The PDK used here is ASAP7 with modified .lib files: the timing, capacitance and power values were changed, while the .lef, .gds and wire RC files are unchanged. All results below are for the modified .lib, and differ from what the original PDK gives.

==> src/rtl/vga_pkg.sv <==
// rtl/vga_pkg.sv - shared mode encoding, default 640x480@60 timing and width helper
package vga_pkg;

    typedef enum logic [1:0] {
        VGA_BLACK = 2'd0,
        VGA_SOLID = 2'd1,
        VGA_ROWS  = 2'd2,
        VGA_CHECK = 2'd3
    } vga_mode_e;

    localparam int VGA_H_ACTIVE = 640;
    localparam int VGA_H_FP     = 16;
    localparam int VGA_H_SYNC   = 96;
    localparam int VGA_H_BP     = 48;
    localparam int VGA_V_ACTIVE = 480;
    localparam int VGA_V_FP     = 10;
    localparam int VGA_V_SYNC   = 2;
    localparam int VGA_V_BP     = 33;

    function automatic int vga_clog2(input int value);
        int r;
        r = 0;
        for (int i = 0; i < 31; i++) begin
            if ((1 << i) < value) r = i + 1;
        end
        return r;
    endfunction

endpackage

==> src/rtl/vga_timing.sv <==
// rtl/vga_timing.sv - pixel/line counters with registered sync, enable and frame-start decode
module vga_timing
    import vga_pkg::*;
#(
    parameter int H_ACTIVE = VGA_H_ACTIVE,
    parameter int H_FP     = VGA_H_FP,
    parameter int H_SYNC   = VGA_H_SYNC,
    parameter int H_BP     = VGA_H_BP,
    parameter int V_ACTIVE = VGA_V_ACTIVE,
    parameter int V_FP     = VGA_V_FP,
    parameter int V_SYNC   = VGA_V_SYNC,
    parameter int V_BP     = VGA_V_BP,
    localparam int H_TOTAL = H_ACTIVE + H_FP + H_SYNC + H_BP,
    localparam int V_TOTAL = V_ACTIVE + V_FP + V_SYNC + V_BP,
    localparam int HW      = vga_clog2(H_TOTAL),
    localparam int VW      = vga_clog2(V_TOTAL)
) (
    input  logic          clk,
    input  logic          rst_n,
    input  logic          ena,
    output logic [HW-1:0] hpos,
    output logic [VW-1:0] vpos,
    output logic          at_origin,
    output logic          visible,
    output logic          hsync,
    output logic          vsync,
    output logic          de,
    output logic          frame_start
);

    localparam logic [HW-1:0] H_LAST   = HW'(H_TOTAL - 1);
    localparam logic [VW-1:0] V_LAST   = VW'(V_TOTAL - 1);
    localparam logic [HW-1:0] H_VIS    = HW'(H_ACTIVE);
    localparam logic [VW-1:0] V_VIS    = VW'(V_ACTIVE);
    localparam logic [HW-1:0] HS_START = HW'(H_ACTIVE + H_FP);
    localparam logic [HW-1:0] HS_END   = HW'(H_ACTIVE + H_FP + H_SYNC - 1);
    localparam logic [VW-1:0] VS_START = VW'(V_ACTIVE + V_FP);
    localparam logic [VW-1:0] VS_END   = VW'(V_ACTIVE + V_FP + V_SYNC - 1);

    logic [HW-1:0] hpos_q, hpos_d;
    logic [VW-1:0] vpos_q, vpos_d;
    logic          hsync_q, hsync_d;
    logic          vsync_q, vsync_d;
    logic          de_q, de_d;
    logic          frame_start_q, frame_start_d;

    always_comb begin
        hpos_d        = hpos_q;
        vpos_d        = vpos_q;
        hsync_d       = hsync_q;
        vsync_d       = vsync_q;
        de_d          = de_q;
        frame_start_d = 1'b0;
        at_origin     = (hpos_q == '0) && (vpos_q == '0);
        visible       = (hpos_q < H_VIS) && (vpos_q < V_VIS);
        if (ena) begin
            hpos_d = (hpos_q == H_LAST) ? '0 : hpos_q + 1'b1;
            if (hpos_q == H_LAST) begin
                vpos_d = (vpos_q == V_LAST) ? '0 : vpos_q + 1'b1;
            end
            // Decoded from the pre-increment position so every output lags the counters by one clock.
            hsync_d       = !((hpos_q >= HS_START) && (hpos_q <= HS_END));
            vsync_d       = !((vpos_q >= VS_START) && (vpos_q <= VS_END));
            de_d          = visible;
            frame_start_d = at_origin;
        end
    end

    always_ff @(posedge clk or negedge rst_n) begin
        if (!rst_n) begin
            hpos_q        <= '0;
            vpos_q        <= '0;
            hsync_q       <= 1'b1;
            vsync_q       <= 1'b1;
            de_q          <= 1'b0;
            frame_start_q <= 1'b0;
        end else begin
            hpos_q        <= hpos_d;
            vpos_q        <= vpos_d;
            hsync_q       <= hsync_d;
            vsync_q       <= vsync_d;
            de_q          <= de_d;
            frame_start_q <= frame_start_d;
        end
    end

    assign hpos        = hpos_q;
    assign vpos        = vpos_q;
    assign hsync       = hsync_q;
    assign vsync       = vsync_q;
    assign de          = de_q;
    assign frame_start = frame_start_q;

endmodule

==> src/rtl/vga_row_pattern_gen.sv <==
// rtl/vga_row_pattern_gen.sv - frame-shadowed controls, vertical scroll and row-band pattern renderer
module vga_row_pattern_gen
    import vga_pkg::*;
#(
    parameter int H_ACTIVE  = VGA_H_ACTIVE,
    parameter int H_FP      = VGA_H_FP,
    parameter int H_SYNC    = VGA_H_SYNC,
    parameter int H_BP      = VGA_H_BP,
    parameter int V_ACTIVE  = VGA_V_ACTIVE,
    parameter int V_FP      = VGA_V_FP,
    parameter int V_SYNC    = VGA_V_SYNC,
    parameter int V_BP      = VGA_V_BP,
    parameter int ROW_SHIFT = 4,
    parameter int CW        = 2,
    localparam int H_TOTAL  = H_ACTIVE + H_FP + H_SYNC + H_BP,
    localparam int V_TOTAL  = V_ACTIVE + V_FP + V_SYNC + V_BP,
    localparam int HW       = vga_clog2(H_TOTAL),
    localparam int VW       = vga_clog2(V_TOTAL)
) (
    input  logic            clk,
    input  logic            rst_n,
    input  logic            ena,
    input  logic [1:0]      mode,
    input  logic [3*CW-1:0] base_color,
    input  logic            scroll_en,
    output logic            hsync,
    output logic            vsync,
    output logic            de,
    output logic [CW-1:0]   r,
    output logic [CW-1:0]   g,
    output logic [CW-1:0]   b,
    output logic            frame_start,
    output logic [HW-1:0]   hpos,
    output logic [VW-1:0]   vpos
);

    localparam int PW  = 3 * CW;
    localparam int VWE = VW + 1;
    localparam logic [VW-1:0]  OFF_LAST = VW'(V_TOTAL - 1);
    localparam logic [VWE-1:0] VT_EXT   = VWE'(V_TOTAL);

    logic at_origin;
    logic visible;
    logic load;

    vga_timing #(
        .H_ACTIVE (H_ACTIVE),
        .H_FP     (H_FP),
        .H_SYNC   (H_SYNC),
        .H_BP     (H_BP),
        .V_ACTIVE (V_ACTIVE),
        .V_FP     (V_FP),
        .V_SYNC   (V_SYNC),
        .V_BP     (V_BP)
    ) u_timing (
        .clk         (clk),
        .rst_n       (rst_n),
        .ena         (ena),
        .hpos        (hpos),
        .vpos        (vpos),
        .at_origin   (at_origin),
        .visible     (visible),
        .hsync       (hsync),
        .vsync       (vsync),
        .de          (de),
        .frame_start (frame_start)
    );

    vga_mode_e     mode_q, mode_d;
    logic [PW-1:0] color_q, color_d;
    logic          scroll_q, scroll_d;
    logic [VW-1:0] offset_q, offset_d;
    logic [PW-1:0] rgb_q, rgb_d;

    logic [VWE-1:0] y_sum;
    logic [VWE-1:0] y_wrap;
    logic [PW-1:0]  band;
    logic [PW-1:0]  pix;

    assign load = ena && at_origin;

    always_comb begin
        mode_d   = mode_q;
        color_d  = color_q;
        scroll_d = scroll_q;
        offset_d = offset_q;
        // The increment uses the outgoing frame's scroll flag; the newly captured one counts next frame.
        if (load) begin
            mode_d   = vga_mode_e'(mode);
            color_d  = base_color;
            scroll_d = scroll_en;
            if (scroll_q) begin
                offset_d = (offset_q == OFF_LAST) ? '0 : offset_q + 1'b1;
            end
        end
    end

    // Render with the *_d values so the frame's first pixel already sees the freshly loaded shadows.
    always_comb begin
        y_sum  = {1'b0, vpos} + {1'b0, offset_d};
        y_wrap = (y_sum >= VT_EXT) ? y_sum - VT_EXT : y_sum;
        band   = PW'(y_wrap >> ROW_SHIFT);
        pix    = '0;
        case (mode_d)
            VGA_BLACK: pix = '0;
            VGA_SOLID: pix = color_d;
            VGA_ROWS:  pix = color_d + band;
            VGA_CHECK: pix = color_d ^ {PW{band[0] ^ hpos[ROW_SHIFT]}};
            default:   pix = '0;
        endcase
        rgb_d = rgb_q;
        if (ena) begin
            rgb_d = visible ? pix : '0;
        end
    end

    always_ff @(posedge clk or negedge rst_n) begin
        if (!rst_n) begin
            mode_q   <= VGA_BLACK;
            color_q  <= '0;
            scroll_q <= 1'b0;
            offset_q <= '0;
            rgb_q    <= '0;
        end else begin
            mode_q   <= mode_d;
            color_q  <= color_d;
            scroll_q <= scroll_d;
            offset_q <= offset_d;
            rgb_q    <= rgb_d;
        end
    end

    assign r = rgb_q[PW-1 -: CW];
    assign g = rgb_q[2*CW-1 -: CW];
    assign b = rgb_q[CW-1:0];

endmodule

==> config.mk <==
export PLATFORM = asap7
export DESIGN_NAME = vga_row_pattern_gen
export DESIGN_NICKNAME = d
export VERILOG_FILES = /design/src/rtl/vga_pkg.sv /design/src/rtl/vga_timing.sv /design/src/rtl/vga_row_pattern_gen.sv
export SDC_FILE = /design/constraint.sdc
export NUM_CORES = 1
export LEC_CHECK = 0
export BUFFER_PORTS_ARGS = -buffer_cell BUFx2_ASAP7_75t_R
export CAP_MARGIN = 10
export CORE_UTILIZATION = 59
export CORNER = TC
export DETAILED_ROUTE_END_ITERATION = 10
export PLACE_DENSITY = 0.92
export SLEW_MARGIN = 20
export SYNTH_ARGS = -nofsm -noshare
export SYNTH_HDL_FRONTEND = slang
export SYNTH_SLANG_ARGS = --single-unit
export TC_NLDM_LIB_FILES = /design/modified/asap7sc7p5t_AO_RVT_TT_nldm_211120.lib /design/modified/asap7sc7p5t_INVBUF_RVT_TT_nldm_220122.lib /design/modified/asap7sc7p5t_OA_RVT_TT_nldm_211120.lib /design/modified/asap7sc7p5t_SIMPLE_RVT_TT_nldm_211120.lib /design/modified/asap7sc7p5t_SEQ_RVT_TT_nldm_220123.lib
==> constraint.sdc <==
# times in ps, capacitances in fF
create_clock -name clk -period 1540 [get_ports clk]
set_input_delay 385 -clock clk [delete_from_list [all_inputs] [get_ports clk]]
set_output_delay 385 -clock clk [all_outputs]
set_load 2 [all_outputs]
==> asap7_excerpts/config.mk <==
# Some lines of asap7/config.mk
# The design's config.mk overrides what is set with ?=.
export DONT_USE_CELLS          = *x1p*_ASAP7* *xp*_ASAP7*
export DONT_USE_CELLS          += SDF* ICG*
export IO_PLACER_H             ?= M4
export IO_PLACER_V             ?= M5
export PLACE_DENSITY ?= 0.60
export MIN_ROUTING_LAYER       ?= M2
export MIN_CLK_ROUTING_LAYER   ?= M4
export MAX_ROUTING_LAYER       ?= M7
==> asap7_excerpts/tech.lef <==
# Some lines of asap7/lef/asap7_tech_1x_201209.lef
LAYER M2
  TYPE ROUTING ;
  DIRECTION HORIZONTAL ;
  WIDTH 0.018 ;
  PITCH 0.045 0.036 ;
END M2
LAYER M3
  TYPE ROUTING ;
  DIRECTION VERTICAL ;
  PITCH 0.036 ;
  WIDTH 0.018 ;
END M3
LAYER M4
  TYPE ROUTING ;
  DIRECTION HORIZONTAL ;
  PITCH 0.048 ;
  WIDTH 0.024 ;
END M4
LAYER M5
  TYPE ROUTING ;
  DIRECTION VERTICAL ;
  PITCH 0.048 ;
  WIDTH 0.024 ;
END M5
LAYER M6
  TYPE ROUTING ;
  DIRECTION HORIZONTAL ;
  PITCH 0.064 ;
  WIDTH 0.032 ;
END M6
LAYER M7
  TYPE ROUTING ;
  DIRECTION VERTICAL ;
  PITCH 0.064 ;
  WIDTH 0.032 ;
  TYPE ROUTING ;
  DIRECTION VERTICAL ;
END M7
# Some lines of asap7/lef/asap7sc7p5t_28_R_1x_220121a.lef
SITE asap7sc7p5t
  CLASS CORE ;
  SIZE 0.054 BY 0.270 ;
END asap7sc7p5t
==> asap7_excerpts/setRC.tcl <==
# Some lines of asap7/setRC.tcl
# Resistance in kohm and capacitance in fF, per um of wire. Final timing uses extracted values instead.
set_layer_rc -layer M2 -resistance 4.62311E-02 -capacitance 1.84542E-01
set_layer_rc -layer M3 -resistance 3.63251E-02 -capacitance 1.53955E-01
set_layer_rc -layer M4 -resistance 2.03083E-02 -capacitance 1.89434E-01
set_layer_rc -layer M5 -resistance 1.93005E-02 -capacitance 1.71593E-01
set_layer_rc -layer M6 -resistance 1.18619E-02 -capacitance 1.76146E-01
set_layer_rc -layer M7 -resistance 1.25311E-02 -capacitance 1.47030E-01
set_wire_rc -signal -resistance 3.23151E-02 -capacitance 1.73323E-01
set_wire_rc -clock -resistance 5.13971E-02 -capacitance 1.44549E-01
==> asap7_excerpts/modified/cells.lib <==
/* modified .lib (not the original values) */
/* An excerpt, not the whole library; the values are the modified ones that the flow read. It holds,
   for a selection of cell families, the type with the most total area after synthesis of run 1. It
   also covers part of the worst setup path after layout of run 1. Some of that path's arcs have
   their delay table, with only the index points near the path's slews and loads. Where several
   tables fit an arc's edges, the slowest sets its delay; tables that set no delay on this path are
   left out. Further tables are examples, with their first few index points only. Units and nominal
   conditions, the same in each file, are given once. Everything else is left out. */
/* /design/modified/asap7sc7p5t_AO_RVT_TT_nldm_211120.lib (modified) */
library (asap7sc7p5t_AO_RVT_TT_nldm_211120) {
  delay_model : table_lookup;
  capacitive_load_unit (1,ff);
  leakage_power_unit : "1pW";
  time_unit : "1ps";
  voltage_unit : "1V";
  nom_voltage : 0.7;
  lu_table_template (delay_template_7x7_x1) {
    variable_1 : input_net_transition;
    variable_2 : total_output_net_capacitance;
  }
  cell (AO21x1_ASAP7_75t_R) {
    area : 0.08748;
    leakage_power () {
      value : 258.439;
    }
    pin (Y) {
      direction : output;
      function : "(A1 * A2) + (B)";
    }
    pin (A1) {
      direction : input;
      capacitance : 0.572706;
      rise_capacitance : 0.572706;
      fall_capacitance : 0.563903;
    }
    pin (A2) {
      direction : input;
      capacitance : 0.587121;
      rise_capacitance : 0.587121;
      fall_capacitance : 0.586698;
    }
    pin (B) {
      direction : input;
      capacitance : 0.587859;
      rise_capacitance : 0.581445;
      fall_capacitance : 0.587859;
    }
  }
  cell (AO32x1_ASAP7_75t_R) {
    area : 0.11664;
    pin (Y) {
      direction : output;
      function : "(A1 * A2 * A3) + (B1 * B2)";
      timing () {
        related_pin : "B2";
        timing_sense : positive_unate;
        timing_type : combinational;
        when : "(A1 * A2 * !A3 * B1)";
        cell_fall (delay_template_7x7_x1) {
          index_1 ("10, 20");
          index_2 ("1.44, 2.88");
          values ( \
            "22.8177, 26.7241", \
            "24.9383, 28.8458" \
          );
        }
      }
    }
    pin (A1) {
      direction : input;
      capacitance : 0.517471;
      rise_capacitance : 0.513466;
      fall_capacitance : 0.517471;
    }
    pin (A2) {
      direction : input;
      capacitance : 0.429378;
      rise_capacitance : 0.429378;
      fall_capacitance : 0.425577;
    }
    pin (A3) {
      direction : input;
      capacitance : 0.479287;
      rise_capacitance : 0.479287;
      fall_capacitance : 0.474883;
    }
    pin (B1) {
      direction : input;
      capacitance : 0.456343;
      rise_capacitance : 0.456343;
      fall_capacitance : 0.456328;
    }
    pin (B2) {
      direction : input;
      capacitance : 0.413167;
      rise_capacitance : 0.413167;
      fall_capacitance : 0.407338;
    }
  }
}
/* /design/modified/asap7sc7p5t_INVBUF_RVT_TT_nldm_220122.lib (modified) */
library (asap7sc7p5t_INVBUF_RVT_TT_nldm_211120) {
  lu_table_template (delay_template_7x7_x1) {
    variable_1 : input_net_transition;
    variable_2 : total_output_net_capacitance;
  }
  power_lut_template (power_template_7x7_x1) {
    variable_1 : input_transition_time;
    variable_2 : total_output_net_capacitance;
  }
  cell (BUFx2_ASAP7_75t_R) {
    area : 0.0729;
    leakage_power () {
      value : 330.151;
    }
    pin (Y) {
      direction : output;
      function : "A";
      timing () {
        related_pin : "A";
        timing_sense : positive_unate;
        timing_type : combinational;
        cell_fall (delay_template_7x7_x1) {
          index_1 ("5, 10");
          index_2 ("5.76, 11.52");
          values ( \
            "22.4956, 30.6253", \
            "23.93, 32.0601" \
          );
        }
      }
    }
    pin (A) {
      direction : input;
      capacitance : 0.630449;
      rise_capacitance : 0.630449;
      fall_capacitance : 0.630391;
    }
  }
  cell (INVx1_ASAP7_75t_R) {
    area : 0.04374;
    leakage_power () {
      value : 64.4601;
    }
    pin (Y) {
      direction : output;
      function : "!A";
      timing () {
        related_pin : "A";
        timing_sense : negative_unate;
        timing_type : combinational;
        cell_rise (delay_template_7x7_x1) {
          index_1 ("5, 10");
          index_2 ("0.72, 1.44");
          values ( \
            "5.04222, 7.18411", \
            "6.35053, 8.47961" \
          );
        }
      }
      internal_power () {
        related_pin : "A";
        rise_power (power_template_7x7_x1) {
          index_1 ("5, 10");
          index_2 ("0.72, 1.44, 2.88");
          values ( \
            "0.167775, 0.172165, 0.17513", \
            "0.160407, 0.164548, 0.165817" \
          );
        }
      }
    }
    pin (A) {
      direction : input;
      capacitance : 0.68812;
      rise_capacitance : 0.68812;
      fall_capacitance : 0.687808;
    }
  }
}
/* /design/modified/asap7sc7p5t_OA_RVT_TT_nldm_211120.lib (modified) */
library (asap7sc7p5t_OA_RVT_TT_nldm_211120) {
  lu_table_template (delay_template_7x7_x1) {
    variable_1 : input_net_transition;
    variable_2 : total_output_net_capacitance;
  }
  cell (OA211x2_ASAP7_75t_R) {
    area : 0.11664;
    pin (Y) {
      direction : output;
      function : "(A1 * B * C) + (A2 * B * C)";
      timing () {
        related_pin : "C";
        timing_sense : positive_unate;
        timing_type : combinational;
        when : "(A1 * A2 * B)";
        cell_fall (delay_template_7x7_x1) {
          index_1 ("5, 10, 20");
          index_2 ("1.44, 2.88, 5.76");
          values ( \
            "42.9267, 47.6304, 55.1182", \
            "44.8316, 49.5626, 57.0331", \
            "48.8406, 53.5666, 61.0024" \
          );
        }
      }
    }
    pin (A1) {
      direction : input;
      capacitance : 0.629639;
      rise_capacitance : 0.623229;
      fall_capacitance : 0.629639;
    }
    pin (A2) {
      direction : input;
      capacitance : 0.666811;
      rise_capacitance : 0.66648;
      fall_capacitance : 0.666811;
    }
    pin (B) {
      direction : input;
      capacitance : 0.508017;
      rise_capacitance : 0.508017;
      fall_capacitance : 0.499938;
    }
    pin (C) {
      direction : input;
      capacitance : 0.521746;
      rise_capacitance : 0.521746;
      fall_capacitance : 0.510654;
    }
  }
  cell (OA21x2_ASAP7_75t_R) {
    area : 0.10206;
    leakage_power () {
      value : 257.842;
    }
    pin (Y) {
      direction : output;
      function : "(A1 * B) + (A2 * B)";
    }
    pin (A1) {
      direction : input;
      capacitance : 0.715542;
      rise_capacitance : 0.705817;
      fall_capacitance : 0.715542;
    }
    pin (A2) {
      direction : input;
      capacitance : 0.754509;
      rise_capacitance : 0.753262;
      fall_capacitance : 0.754509;
    }
    pin (B) {
      direction : input;
      capacitance : 0.738724;
      rise_capacitance : 0.738724;
      fall_capacitance : 0.728993;
    }
  }
}
/* /design/modified/asap7sc7p5t_SIMPLE_RVT_TT_nldm_211120.lib (modified) */
library (asap7sc7p5t_SIMPLE_RVT_TT_nldm_211120) {
  lu_table_template (delay_template_7x7_x1) {
    variable_1 : input_net_transition;
    variable_2 : total_output_net_capacitance;
  }
  power_lut_template (power_template_7x7_x1) {
    variable_1 : input_transition_time;
    variable_2 : total_output_net_capacitance;
  }
  cell (AND2x2_ASAP7_75t_R) {
    area : 0.08748;
    leakage_power () {
      value : 323.538;
    }
    pin (Y) {
      direction : output;
      function : "(A * B)";
      timing () {
        related_pin : "B";
        timing_sense : positive_unate;
        timing_type : combinational;
        cell_fall (delay_template_7x7_x1) {
          index_1 ("10, 20");
          index_2 ("2.88, 5.76, 11.52, 23.04");
          values ( \
            "19.2857, 23.5746, 31.4394, 46.7206", \
            "22.2458, 26.5465, 34.3736, 49.6571" \
          );
        }
      }
    }
    pin (A) {
      direction : input;
      capacitance : 0.676656;
      rise_capacitance : 0.676656;
      fall_capacitance : 0.658144;
    }
    pin (B) {
      direction : input;
      capacitance : 0.736851;
      rise_capacitance : 0.736435;
      fall_capacitance : 0.736851;
    }
  }
  cell (FAx1_ASAP7_75t_R) {
    area : 0.20412;
    pin (CON) {
      direction : output;
      function : "(!A * !B) + (!A * !CI) + (!B * !CI)";
      timing () {
        related_pin : "CI";
        timing_sense : negative_unate;
        timing_type : combinational;
        when : "(!A * B)";
        cell_rise (delay_template_7x7_x1) {
          index_1 ("20, 40");
          index_2 ("1.44, 2.88, 5.76");
          values ( \
            "24.6354, 34.338, 53.7141", \
            "30.2463, 39.9536, 59.2072" \
          );
        }
      }
    }
    pin (SN) {
      direction : output;
      function : "(A * B * !CI) + (A * !B * CI) + (!A * B * CI) + (!A * !B * !CI)";
    }
    pin (A) {
      direction : input;
      capacitance : 1.79042;
      rise_capacitance : 1.78682;
      fall_capacitance : 1.79042;
    }
    pin (B) {
      direction : input;
      capacitance : 1.95678;
      rise_capacitance : 1.95594;
      fall_capacitance : 1.95678;
    }
    pin (CI) {
      direction : input;
      capacitance : 1.46457;
      rise_capacitance : 1.46245;
      fall_capacitance : 1.46457;
    }
  }
  cell (MAJx2_ASAP7_75t_R) {
    area : 0.13122;
    leakage_power () {
      value : 298.894;
    }
    pin (Y) {
      direction : output;
      function : "(A * B) + (A * C) + (B * C)";
    }
    pin (A) {
      direction : input;
      capacitance : 0.585666;
      rise_capacitance : 0.585309;
      fall_capacitance : 0.585666;
    }
    pin (B) {
      direction : input;
      capacitance : 1.10516;
      rise_capacitance : 1.09639;
      fall_capacitance : 1.10516;
    }
    pin (C) {
      direction : input;
      capacitance : 0.93983;
      rise_capacitance : 0.93983;
      fall_capacitance : 0.939014;
    }
  }
  cell (NAND2x1_ASAP7_75t_R) {
    area : 0.08748;
    leakage_power () {
      value : 126.817;
    }
    pin (Y) {
      direction : output;
      function : "(!A) + (!B)";
      timing () {
        related_pin : "A";
        timing_sense : negative_unate;
        timing_type : combinational;
        cell_fall (delay_template_7x7_x1) {
          index_1 ("40, 80");
          index_2 ("0.72, 1.44");
          values ( \
            "14.0157, 17.2876", \
            "17.2623, 21.7437" \
          );
        }
      }
    }
    pin (A) {
      direction : input;
      capacitance : 1.03969;
      rise_capacitance : 1.03969;
      fall_capacitance : 1.00167;
    }
    pin (B) {
      direction : input;
      capacitance : 1.03985;
      rise_capacitance : 1.03829;
      fall_capacitance : 1.03985;
    }
  }
  cell (NOR2x1_ASAP7_75t_R) {
    area : 0.08748;
    leakage_power () {
      value : 161.664;
    }
    pin (Y) {
      direction : output;
      function : "(!A * !B)";
      timing () {
        related_pin : "B";
        timing_sense : negative_unate;
        timing_type : combinational;
        cell_fall (delay_template_7x7_x1) {
          index_1 ("10, 20, 40, 80");
          index_2 ("0.72, 1.44, 2.88");
          values ( \
            "6.0708, 7.73294, 11.018", \
            "7.82701, 9.93885, 13.3109", \
            "10.2365, 13.1148, 17.5569", \
            "13.5262, 17.3935, 23.5199" \
          );
        }
      }
    }
    pin (A) {
      direction : input;
      capacitance : 1.44196;
      rise_capacitance : 1.38779;
      fall_capacitance : 1.44196;
    }
    pin (B) {
      direction : input;
      capacitance : 1.46474;
      rise_capacitance : 1.46474;
      fall_capacitance : 1.46118;
    }
  }
  cell (OR3x1_ASAP7_75t_R) {
    area : 0.08748;
    leakage_power () {
      value : 126.447;
    }
    pin (Y) {
      direction : output;
      function : "(A) + (B) + (C)";
      timing () {
        related_pin : "B";
        timing_sense : positive_unate;
        timing_type : combinational;
        cell_fall (delay_template_7x7_x1) {
          index_1 ("10, 20");
          index_2 ("0.72, 1.44, 2.88");
          values ( \
            "31.7134, 35.6934, 42.2843", \
            "34.3724, 38.3541, 44.9412" \
          );
        }
      }
    }
    pin (A) {
      direction : input;
      capacitance : 0.792622;
      rise_capacitance : 0.792622;
      fall_capacitance : 0.789812;
    }
    pin (B) {
      direction : input;
      capacitance : 0.741103;
      rise_capacitance : 0.725936;
      fall_capacitance : 0.741103;
    }
    pin (C) {
      direction : input;
      capacitance : 0.741486;
      rise_capacitance : 0.724904;
      fall_capacitance : 0.741486;
    }
  }
  cell (TIEHIx1_ASAP7_75t_R) {
    area : 0.04374;
    leakage_power () {
      value : 1.56953;
    }
    pin (H) {
      direction : output;
      function : "1";
    }
  }
  cell (XNOR2x2_ASAP7_75t_R) {
    area : 0.16038;
    leakage_power () {
      value : 392.651;
    }
    pin (Y) {
      direction : output;
      function : "(A * B) + (!A * !B)";
      internal_power () {
        related_pin : "B";
        when : "!A";
        rise_power (power_template_7x7_x1) {
          index_1 ("5, 10, 20");
          index_2 ("1.44, 2.88, 5.76");
          values ( \
            "0.479897, 0.487578, 0.495126", \
            "0.476017, 0.48338, 0.490652", \
            "0.470304, 0.477667, 0.485352" \
          );
        }
      }
    }
    pin (A) {
      direction : input;
      capacitance : 1.16719;
      rise_capacitance : 1.16207;
      fall_capacitance : 1.16719;
    }
    pin (B) {
      direction : input;
      capacitance : 1.12842;
      rise_capacitance : 1.12842;
      fall_capacitance : 1.00292;
    }
  }
  cell (XOR2x2_ASAP7_75t_R) {
    area : 0.16038;
    pin (Y) {
      direction : output;
      function : "(A * !B) + (!A * B)";
      timing () {
        related_pin : "B";
        timing_sense : positive_unate;
        timing_type : combinational;
        when : "!A";
        cell_fall (delay_template_7x7_x1) {
          index_1 ("5, 10, 20");
          index_2 ("5.76, 11.52");
          values ( \
            "25.8099, 33.1903", \
            "26.7731, 34.1534", \
            "28.6757, 36.0626" \
          );
        }
      }
    }
    pin (A) {
      direction : input;
      capacitance : 1.105;
      rise_capacitance : 1.00698;
      fall_capacitance : 1.105;
    }
    pin (B) {
      direction : input;
      capacitance : 1.16644;
      rise_capacitance : 1.16644;
      fall_capacitance : 1.1572;
    }
  }
}
/* /design/modified/asap7sc7p5t_SEQ_RVT_TT_nldm_220123.lib (modified) */
library (asap7sc7p5t_SEQ_RVT_TT_nldm_220123) {
  lu_table_template (delay_template_7x7) {
    variable_1 : input_net_transition;
    variable_2 : total_output_net_capacitance;
  }
  power_lut_template (passive_power_template_7x1) {
    variable_1 : input_transition_time;
  }
  cell (DFFASRHQNx1_ASAP7_75t_R) {
    area : 0.37908;
    leakage_power () {
      value : 522.285;
    }
    pin (QN) {
      direction : output;
      function : "IQN";
      timing () {
        related_pin : "CLK";
        timing_sense : non_unate;
        timing_type : rising_edge;
        cell_rise (delay_template_7x7) {
          index_1 ("5, 10");
          index_2 ("0.72, 1.44");
          values ( \
            "60.0046, 66.0729", \
            "62.0225, 68.0889" \
          );
        }
      }
    }
    pin (CLK) {
      direction : input;
      capacitance : 0.587882;
      rise_capacitance : 0.587882;
      fall_capacitance : 0.585592;
      internal_power () {
        when : "(!D * !RESETN * !SETN * !QN)";
        rise_power (passive_power_template_7x1) {
          index_1 ("5, 10, 20");
          values ( \
            "0.213611, 0.211286, 0.207382" \
          );
        }
      }
    }
    pin (D) {
      direction : input;
      capacitance : 0.713332;
      rise_capacitance : 0.713332;
      fall_capacitance : 0.709619;
    }
    pin (RESETN) {
      direction : input;
      capacitance : 0.939533;
      rise_capacitance : 0.939533;
      fall_capacitance : 0.936401;
    }
    pin (SETN) {
      direction : input;
      capacitance : 1.3709;
      rise_capacitance : 1.36809;
      fall_capacitance : 1.3709;
    }
    ff (IQN,IQNN) {
      clear : "!SETN";
      clocked_on : "CLK";
      next_state : "!D";
      preset : "!RESETN";
    }
  }
}
The following results are with the modified .lib, not the original.
=== Use of the excerpt's cells after synthesis of run 1 ===
{| class="wikitable"
|+ Instances and area
! cell type !! number !! total area (µm²)
|-
| DFFASRHQNx1 || 49 || 18.575
|-
| XNOR2x2 || 40 || 6.415
|-
| INVx1 || 56 || 2.449
|-
| NAND2x1 || 26 || 2.274
|-
| OR3x1 || 26 || 2.274
|-
| OA21x2 || 22 || 2.245
|-
| AND2x2 || 22 || 1.925
|-
| BUFx2 || 20 || 1.458
|-
| XOR2x2 || 9 || 1.443
|-
| AO21x1 || 16 || 1.400
|-
| NOR2x1 || 16 || 1.400
|-
| AO32x1 || 10 || 1.166
|-
| MAJx2 || 6 || 0.787
|-
| OA211x2 || 5 || 0.583
|-
| FAx1 || 2 || 0.408
|-
| TIEHIx1 || 1 || 0.044
|-
| types not in the excerpt (23) || 123 || 14.288
|-
| all cells || 449 || 59.136
|}

=== Worst setup path after layout of run 1, arc by arc ===
Extracted parasitics: loads include the wires, and delays are computed at the effective capacitance, not at the whole load.

* Path kind: input to register
* Arrival at the input port: 385.0 ps

{| class="wikitable"
|+ Arc by arc
! cell type !! pins !! edges !! input wire delay (ps) !! input transition (ps) !! fanout !! load capacitance (fF) !! cell delay (ps) !! arrival at the output (ps)
|-
| BUFx2 || A to Y || fall to fall || 0.1 || 0.3 || 9 || 9.74 || 25.2 || 410.3
|-
| AND4x1 || C to Y || fall to fall || 3.0 || 35.3 || 2 || 1.92 || 23.9 || 437.3
|-
| AND2x2 || B to Y || fall to fall || 0.0 || 15.1 || 8 || 7.56 || 27.2 || 464.5
|-
| NAND3x1 || B to Y || fall to rise || 0.3 || 25.7 || 5 || 5.40 || 40.7 || 505.6
|-
| OA21x2 || A1 to Y || rise to rise || 0.3 || 65.2 || 4 || 4.30 || 49.9 || 555.8
|-
| NOR2x1 || B to Y || rise to fall || 0.5 || 30.0 || 1 || 1.85 || 12.5 || 568.7
|-
| FAx1 || CI to CON || fall to rise || 0.2 || 24.2 || 3 || 3.47 || 39.3 || 608.3
|-
| NAND2x1 || A to Y || rise to fall || 0.5 || 68.3 || 2 || 1.37 || 20.0 || 628.8
|-
| AO21x1 || A2 to Y || fall to fall || 0.2 || 30.2 || 1 || 0.79 || 17.8 || 646.7
|-
| OA21x2 || B to Y || fall to fall || 0.0 || 7.3 || 1 || 0.74 || 18.9 || 665.6
|-
| OA211x2 || C to Y || fall to fall || 0.1 || 11.4 || 1 || 1.17 || 44.5 || 710.2
|-
| MAJx2 || C to Y || fall to fall || 0.1 || 16.6 || 4 || 3.95 || 30.8 || 741.1
|-
| AO32x1 || A3 to Y || fall to fall || 0.4 || 18.6 || 1 || 1.54 || 25.4 || 766.8
|-
| XOR2x2 || B to Y || fall to fall || 0.2 || 12.0 || 8 || 6.49 || 27.6 || 794.6
|-
| AO21x1 || B to Y || fall to fall || 0.8 || 21.9 || 1 || 0.94 || 17.6 || 813.1
|-
| OR5x1 || E to Y || fall to fall || 0.1 || 7.8 || 3 || 2.86 || 63.9 || 877.1
|-
| AND3x1 || B to Y || fall to fall || 0.3 || 35.5 || 1 || 0.77 || 19.3 || 896.7
|-
| OR3x2 || B to Y || fall to fall || 0.0 || 7.4 || 4 || 3.62 || 44.9 || 941.7
|-
| OR2x2 || B to Y || fall to fall || 0.3 || 25.2 || 3 || 1.93 || 33.3 || 975.3
|-
| OA211x2 || C to Y || fall to fall || 0.1 || 14.8 || 1 || 0.51 || 43.7 || 1019.2
|-
| AO32x1 || B2 to Y || fall to fall || 0.0 || 14.3 || 2 || 2.83 || 27.4 || 1046.6
|-
| OA21x2 || A1 to Y || fall to fall || 0.1 || 17.8 || 1 || 0.79 || 29.6 || 1076.3
|-
| OR3x1 || B to Y || fall to fall || 0.1 || 10.4 || 1 || 0.77 || 32.1 || 1108.4
|}

* Arrival: 1108.5 ps
* Data required time: 1594.6 ps
* Slack: 486.1 ps

The following results are with the modified .lib, not the original.
==> results of run 1 <==
==> sequential cells by signal, summed over array words and instances (netlist names) <==
| signal | count |
|---|---|
| rgb_q | 6 |
| u_timing.de | 1 |
| u_timing.frame_start | 1 |
| u_timing.hsync | 1 |
| u_timing.vsync | 1 |
| u_timing.vpos | 10 |
| mode_q | 2 |
| offset_q | 10 |
| scroll_q | 1 |
| color_q | 6 |
| u_timing.hpos | 10 |
==> cell type report <==
| class | instances | share of cell area [%] |
|---|---|---|
| inverter | 58 | 3.92 |
| timing repair buffer | 42 | 4.67 |
| tie | 49 | 3.26 |
| tap | 72 | 3.19 |
| clock inverter | 3 | 0.775 |
| sequential | 49 | 28.2 |
| multi-input combinational | 321 | 55.4 |
| clock buffer | 5 | 0.554 |
==> how the worst max path moves through the flow <==
stage	from	endpoint	cells past startpoint
floorplan	ena	rgb_q[5]	23
global placement	ena	rgb_q[5]	23
detailed placement	ena	rgb_q[5]	23
CTS	ena	rgb_q[5]	23
global route	ena	rgb_q[5]	23
finish	ena	rgb_q[5]	23
==> Yosys cell counts, drive strengths merged, types with 5 or more instances <==
cell type   n
BUF        20
OA21       22
NAND3       8
AO32       10
AND3       20
MAJ         6
XOR2        9
OAI21      11
AND5        7
OR5         6
INV        58
OR4        13
OA211       5
AND2       22
XNOR2      41
NAND2      26
AO21       16
OR2        14
NOR2       16
OR3        27
DFFASRHQN  49
AND4       17
==> per-stage QoR <==
step	instance area, um2	power, mW	worst slack, ps
floorplan	61.2	0.0496	471
global placement	65.0	0.0546	448
detailed placement	65.0	0.0551	431
CTS	65.8	0.0754	491
global route	65.8	0.0779	474
finish	65.8	0.0753	486
==> routing by layer <==
metal / global-route usage, % / up-vias / part of all wire [%]
M1: - / 1660 / -
M7: 0 / - / 0
M2: 21.3 / 2465 / 34
M6: 0 / 0 / 0
M4: 1.49 / 38 / 9.0
M3: 21.5 / 285 / 54
M5: 2.44 / 0 / 2.8
==> cell families (layout without fill, tap and decap cells) <==
family                     Yosys count  count (layout)
buffers and inverters               78             108
adders and majority gates            8               8
DFF                                 49              49
AOI/OAI and AO/OA                   85              85
other                                1              49
and+or+nand+nor                    178             178
xor gates and xnor gates            50              50
==> tightest hold or removal path, stage by stage, from the launching register on <==
cell and delay, ps:
DFFASRHQNx1 71, INVx1 8, AO32x1 13
==> placed cells by master, fill, tap and decap left out, types with 11 or more instances in the layout <==
| cell type | Yosys | routed |
|---|---|---|
| NOR2x1 | 16 | 16 |
| OA21x2 | 22 | 22 |
| OAI21x1 | 11 | 11 |
| INVx1 | 56 | 56 |
| AO21x1 | 16 | 16 |
| AND4x1 | 17 | 17 |
| DFFASRHQNx1 | 49 | 49 |
| OR2x2 | 14 | 14 |
| XNOR2x2 | 40 | 40 |
| AND3x1 | 20 | 20 |
| OR3x1 | 26 | 26 |
| NAND2x1 | 26 | 26 |
| BUFx2 | 20 | 46 |
| TIEHIx1 | 1 | 49 |
| AND2x2 | 22 | 22 |
| OR4x1 | 13 | 13 |
==> power groups by stage <==
stage	sequential, mW	combinational, mW	clock (mW)
6_report	0.0305	0.0238	0.0209
5_1_grt	0.0309	0.0249	0.0221
4_1_cts	0.0305	0.0239	0.0211
3_5_place_dp	0.0314	0.0238	0
3_3_place_gp	0.0312	0.0234	0
2_1_floorplan	0.0297	0.0199	0
==> metrics.cfg, run 1 <==
[synth]
synth_top_cell_area_share_pct = 31.4
ys_seq_area_share_pct = 31.4
yosys.area.top_type = DFFASRHQNx1
synthAdderAreaFrac_pct = 2.02
syn_inst = 449
synth_area_leaders = DFFASRHQNx1 (31%), XNOR2x2 (11%), INVx1 (4.1%), NAND2x1 (3.8%), OR3x1 (3.8%)
synth_compound_area_share_pct = 17.1
synth_comb_area_leader = simple AND/OR/NAND/NOR gates
netlist_area_um2 = 59.1
synth_xor_area_share_pct = 13.6
ys_warn_count = 1
synth_area_per_cell_um2 = 0.132
synthFlopType = DFFASRHQNx1
async_flop_share_pct = 100
synthSimpleGateAreaFrac_pct = 29.0
synth_seq_cells = 49
synth_cell_types = 39

[clocking]
clockRootBuffer = BUFx2
clk_pin_slew_ps = 52
post_cts_resized = 0
h-tree-depth = 2
cts_buffers = 5
hold_buffers = 0
post-cts-setup-buffers = 0
cts_tree = done
cts.sinks = 49
clkLatencyLatePin_ps = 55
clockBufferDepth = 2

[setup_path]
worst_setup_path_end_kind = flip-flop
path_buf_inv = 1
cp.required_ps = 1595
slowest_delay_ps = 64
path_common_cell = OA21x2
cp_max_fo = 9
arrival_ps = 1109
rr_endpoint = rgb_q[5]
regToRegSetupSlack_ps = 699
r2r_cells = 22
cp_top_family = simple AND/OR/NAND/NOR gates
start_kind = primary input
path_class = primary input to flip-flop
slowest_stage = OR5x1
rr_startpoint = u_timing.vpos[3]
critical_path.cell_chain = BUFx2 -> AND4x1 -> AND2x2 -> NAND3x1 -> OA21x2 -> NOR2x1 -> FAx1 -> NAND2x1 -> AO21x1 -> OA21x2 -> OA211x2 -> MAJx2 -> AO32x1 -> XOR2x2 -> AO21x1 -> OR5x1 -> AND3x1 -> OR3x2 -> OR2x2 -> OA211x2 -> AO32x1 -> OA21x2 -> OR3x1

[floorplanning]
die_x_um = 12.0
num_io_pins = 42
fp.dieArea_um2 = 144
start_util_pct = 61.2
die_h_um = 12.0
rows = 36
fp.coreArea_um2 = 96.6

[power]
ir_drop_v = 0.000623
p_sw_share_pct = 45.1
p_comb_share_pct = 31.6
p_int_mw = 0.0412
p_leak_nw = 106
pwr-share-clk_pct = 27.8
pwr-share-seq_pct = 40.6
p_per_area_mw_per_mm2 = 1140
p_switching_mw = 0.0340

[sta]
max_freq_mhz = 949
setup-violations-final = 0
period_minus_slack_ps = 1054
worst_pin_slew_ps = 212
fin_setup_tns_ps = 0
period_share_pct = 68.4
drv_slew = 0
fin_skew_ps = 6.90
slew_headroom_pct = 33.6
final_hold_viol_count = 0
rsz0062_at_grt = false
worst_hold_slack_ps = 63.1

[run]
maxCapViolCount = 0

[place]
hpwl_um = 920
io_buffers = 41
placed_cells = 591
place_congestion = 0.597

[drt]
drc = 0
wl_per_cell_um = 1.93
vias = 4448
vias_per_cell = 7.43
wl_m4_um = 104
ant_nets = 0
drt-total-wl_mm = 1.16
first_iter_violations = 139
first_pass_iters = 4
wl_m3_um = 625
wl_m2_um = 396

[min_path]
hold_start = rgb_q[2]
worstHoldPathCells = 2
hold_end = rgb_q[2]
holdCritPathClass = flip-flop to flip-flop

[finish]
final_util_pct = 68.2
multi_input_area_um2 = 36.5
seqCellArea_um2 = 18.6
syn2layout_area_growth_pct = 11.3
fill_cells = 463
drive_above_1_share_pct = 33.6
instances_no_fill = 599
nets = 540
antenna_cells = 0

[global_routing]
grt_use_total_pct = 9.66
grt_overflow = 0
grt_max_degree = 50
grt_pass1_wl_mm = 1.91
grt_pass1_vias = 4115

[status]
status = finished clean

Power figures use the tool's default switching activity.
==> run 2: changes to the inputs <==
clock period = 1090 ps   (was 1540 ps; I/O delays follow)
The following results are with the modified .lib, not the original.
==> metrics.cfg, run 2 (same netlist as run 1, synthesis figures left out) <==
[status]
status = finished clean

[finish]
final_util_pct = 68.2
most-common-layout-cells = INVx1 (56), DFFASRHQNx1 (49), TIEHIx1 (49)
final_common_cell = INVx1
drive_above_1_share_pct = 33.6
antenna_cells = 0
nets = 540
syn2layout_area_growth_pct = 11.3
final_cell_area_um2 = 65.8

[floorplanning]
rows = 36
die_x_um = 12.0
die_h_um = 12.0
fp.coreArea_um2 = 96.6
num_io_pins = 42
fp.dieArea_um2 = 144
start_util_pct = 61.2

[min_path]
hold_start = rgb_q[2]
holdCritPathClass = flip-flop to flip-flop
worstHoldPathCells = 2

[global_routing]
grt_pass1_wl_mm = 1.91
grt_use_total_pct = 9.68
grt_max_degree = 50
grt_pass1_vias = 4132
grt_overflow = 0

[setup_path]
path_common_cell = OA21x2
cp.required_ps = 1143
worst_setup_path_end_kind = flip-flop
slowest_stage = OR5x1
r2r_cells = 22
cp_max_fo = 9
slowest_delay_ps = 63
arrival_ps = 1000
start_kind = primary input
critical_path.cell_chain = BUFx2 -> AND4x1 -> AND2x2 -> NAND3x1 -> OA21x2 -> NOR2x1 -> FAx1 -> NAND2x1 -> AO21x1 -> OA21x2 -> OA211x2 -> MAJx2 -> AO32x1 -> XOR2x2 -> AO21x1 -> OR5x1 -> AND3x1 -> OR3x2 -> OR2x2 -> OA211x2 -> AO32x1 -> OA21x2 -> OR3x1
rr_startpoint = u_timing.vpos[3]
path_class = primary input to flip-flop
cp-startpoint = ena

[clocking]
clkLatencyLatePin_ps = 55
clockBufferDepth = 2
clk_pin_slew_ps = 49
cts_buffers = 5
cts.sinks = 49
clockRootBuffer = BUFx2
h-tree-depth = 2
post-cts-setup-buffers = 0
post_cts_resized = 0
hold_buffers = 0
cts_tree = done

[drt]
drc = 0
wl_per_cell_um = 1.95
vias_per_cell = 7.44
ant_nets = 0
drt-total-wl_mm = 1.17
vias = 4455
first_iter_violations = 144
first_pass_iters = 4

[power]
p_leak_nw = 107
p_per_area_mw_per_mm2 = 1630
total_power_mw = 0.107
ir_drop_v = 0.000814

[sta]
setup-violations-final = 0
fin_skew_ps = 8.12
worst_pin_slew_ps = 205
period_minus_slack_ps = 946
final_hold_viol_count = 0
slew_headroom_pct = 36.0
fin_setup_tns_ps = 0
period_share_pct = 86.8
drv_slew = 0
max_freq_mhz = 1060
rsz0062_at_grt = false

[run]
maxCapViolCount = 0

[place]
hpwl_um = 926
postPlaceCellArea_um2 = 65.0
io_buffers = 41
place_congestion = 0.597

run 2: final timing paths:
path	end	slack (ps)
min in group asynchronous	mode_q[0]	232
worst min register to register	rgb_q[2]	63
max in group asynchronous	u_timing.hsync	771
worst max register to register	rgb_q[5]	247
worst max-delay path	rgb_q[5]	144
worst min-delay path	rgb_q[2]	63
run 2: metrics by stage:
step / cells / setup WS, ps / hold slack [ps]
after floorplan: 497 / 133 / 67.9
after global placement: 591 / 110 / 66.8
after detailed placement: 591 / 92.2 / 67.1
after CTS: 599 / 152 / 63.4
after global routing: 599 / 134 / 66.4
final: 599 / 144 / 63.3
run 2: report_power, final:
part           internal (mW)  leakage [nW]  switching (mW)  total (mW)
sequential            0.0358          15.7         0.00726      0.0431
clock                0.00738          1.55          0.0230      0.0304
combinational         0.0160          89.3          0.0177      0.0338
total                 0.0592           107          0.0480       0.107
run 2: critical path, delay by kind of cell:
kind                       cells  cell delay [ps]
AOI/OAI and AO/OA              9              276
xor gates and xnor gates       1               28
adders and majority gates      2               69
buffers and inverters          1               25
and+or+nand+nor               10              320
run 2: per-layer routing:
layer	share of wire, %	vias up	wire (um)	global-route usage [%]
M7	0	-	0	0
M6	0	0	0	0
M5	2.3	0	27	2.08
M4	9.4	36	110	1.79
M3	55	288	639	21.6
M2	33	2469	391	21.2
M1	-	1662	-	-
run 2: final cells by class:
cell class	count	area, um2
clock inverters	2	0.408
flip-flops and latches	49	18.6
well taps	72	2.10
clock buffers	6	0.481
tie cells	49	2.14
inverters	58	2.58
multi-input cells	321	36.5
fillers	491	30.7
repair buffers	42	3.08
==> run 3: changes to the inputs <==
CORE_UTILIZATION = 50   (was 59)
PLACE_DENSITY = 0.82   (was 0.92)
RECOVER_POWER = 50   (was default)
The following results are with the modified .lib, not the original.
==> metrics.cfg, run 3 (same netlist as run 1, synthesis figures left out) <==
[sta]
worst_pin_slew_ps = 248
slew_headroom_pct = 22.5
fin_skew_ps = 5.74
fin_setup_tns_ps = 0
worst_hold_slack_ps = 64.5
rsz0062_at_grt = false
setup-violations-final = 0
layout_setup_ws_ps = 147
period_share_pct = 86.5
period_minus_slack_ps = 943
final_hold_viol_count = 0
drv_slew = 0
max_freq_mhz = 1060

[drt]
ant_nets = 0
wl_per_cell_um = 1.93
first_iter_violations = 97
first_pass_iters = 4
drt-total-wl_mm = 1.17
wl_m3_um = 628
vias = 4445
wl_m4_um = 108
wl_m2_um = 404
drc = 0
vias_per_cell = 7.35

[power]
p_int_mw = 0.0686
p_comb_share_pct = 28.7
p_switching_mw = 0.0485
pwr-share-clk_pct = 34.4
p_sw_share_pct = 41.4
p_per_area_mw_per_mm2 = 1760
p_leak_nw = 108
total_power_mw = 0.117
ir_drop_v = 0.000897
pwr-share-seq_pct = 36.9

[finish]
seqCellArea_um2 = 18.6
syn2layout_area_growth_pct = 12.4
final_common_cell = INVx1
antenna_cells = 0
most-common-layout-cells = INVx1 (57), DFFASRHQNx1 (49), TIEHIx1 (49)
fill_cells = 587
nets = 540
final_util_pct = 58.4
drive_above_1_share_pct = 33.4
multi_input_area_um2 = 36.5

[place]
hpwl_um = 916
io_buffers = 41
pre_cts_ws_ps = 98.0
place_congestion = 0.571

[clocking]
clk_pin_slew_ps = 33
clockBufferDepth = 2
clockRootBuffer = BUFx4
post_cts_resized = 0
cts.sinks = 49
cts_tree = done
post-cts-setup-buffers = 0
cts_buffers = 5
h-tree-depth = 2
clkLatencyLatePin_ps = 54
hold_buffers = 0

[setup_path]
start_kind = primary input
regToRegSetupSlack_ps = 252
path_common_cell = OA21x2
cp_top_family = simple AND/OR/NAND/NOR gates
slowest_stage = OR5x1
critical_path.cell_chain = BUFx2 -> AND4x1 -> AND2x2 -> NAND3x1 -> OA21x2 -> NOR2x1 -> FAx1 -> NAND2x1 -> AO21x1 -> OA21x2 -> OA211x2 -> MAJx2 -> AO32x1 -> XOR2x2 -> AO21x1 -> OR5x1 -> AND3x1 -> OR3x2 -> OR2x2 -> OA211x2 -> AO32x1 -> OA21x2 -> OR3x1
cp_max_fo = 9
worst_setup_path_end_kind = flip-flop
cp.required_ps = 1137
cp-startpoint = ena
path_class = primary input to flip-flop
path_buf_inv = 1
arrival_ps = 990
rr_startpoint = u_timing.vpos[3]
slowest_delay_ps = 63

[min_path]
holdCritPathClass = flip-flop to flip-flop
hold_start = rgb_q[2]

[global_routing]
grt_max_degree = 50
grt_pass1_wl_mm = 1.92
grt_overflow = 0
grt_pass1_vias = 4121
grt_use_total_pct = 8.70

[floorplanning]
rows = 39
die_x_um = 12.9
die_h_um = 12.9
num_io_pins = 42
start_util_pct = 52.0
fp.dieArea_um2 = 166
fp.coreArea_um2 = 114

[status]
status = finished clean

[run]
maxCapViolCount = 0

run 3: cell count changes in the layout (fill, tap and decap cells not counted):
cell	change
BUFx2	-4
BUFx24	+1
BUFx3	-1
BUFx4	+5
BUFx4f	-1
INVx1	+1
INVx3	-1
run 3: layout make-up:
| cell class | instances | share of cell area, % |
|---|---|---|
| Multi-Input combinational cell | 321 | 54.9 |
| Clock inverter | 2 | 0.614 |
| Sequential cell | 49 | 28.0 |
| Tie cell | 49 | 3.23 |
| Tap cell | 78 | 3.42 |
| Clock buffer | 6 | 1.43 |
| Timing Repair Buffer | 42 | 4.61 |
| Inverter | 58 | 3.84 |
run 3: power by group through the flow:
stage | clock network (mW) | logic (mW) | registers, mW
after global routing | 0.0424 | 0.0353 | 0.0437
after global placement | 0 | 0.0332 | 0.0441
after floorplan | 0 | 0.0281 | 0.0419
after detailed placement | 0 | 0.0336 | 0.0443
after CTS | 0.0412 | 0.0337 | 0.0432
final | 0.0403 | 0.0337 | 0.0432
run 3: path summary, 6_finish.rpt:
check                                 end  depth (start not counted)
hold reg to reg                  rgb_q[2]                          2
hold / removal                   rgb_q[2]                          2
max in group asynchronous  u_timing.vsync                          2
setup reg to reg                 rgb_q[5]                         22
min in group asynchronous       mode_q[0]                          2
setup / recovery                 rgb_q[5]                         23
run 3: worst min-delay path, cell delays in order, from the launching register on:
cell and delay [ps]:
DFFASRHQNx1 67, INVx1 8, AO32x1 13
run 3: metrics by stage:
stage / std cells / cell area, um2
floorplan: 497 / 61.2
global placement: 597 / 65.1
detailed placement: 597 / 65.1
CTS: 605 / 66.5
global route: 605 / 66.4
finish: 605 / 66.4
run 3: routing by layer:
metal | track usage [%] | share of wire [%]
M2 | 19.3 | 35
M6 | 0 | 0
M4 | 1.96 | 9.3
M7 | 0 | 0
M5 | 1.75 | 2.1
M3 | 19.1 | 54
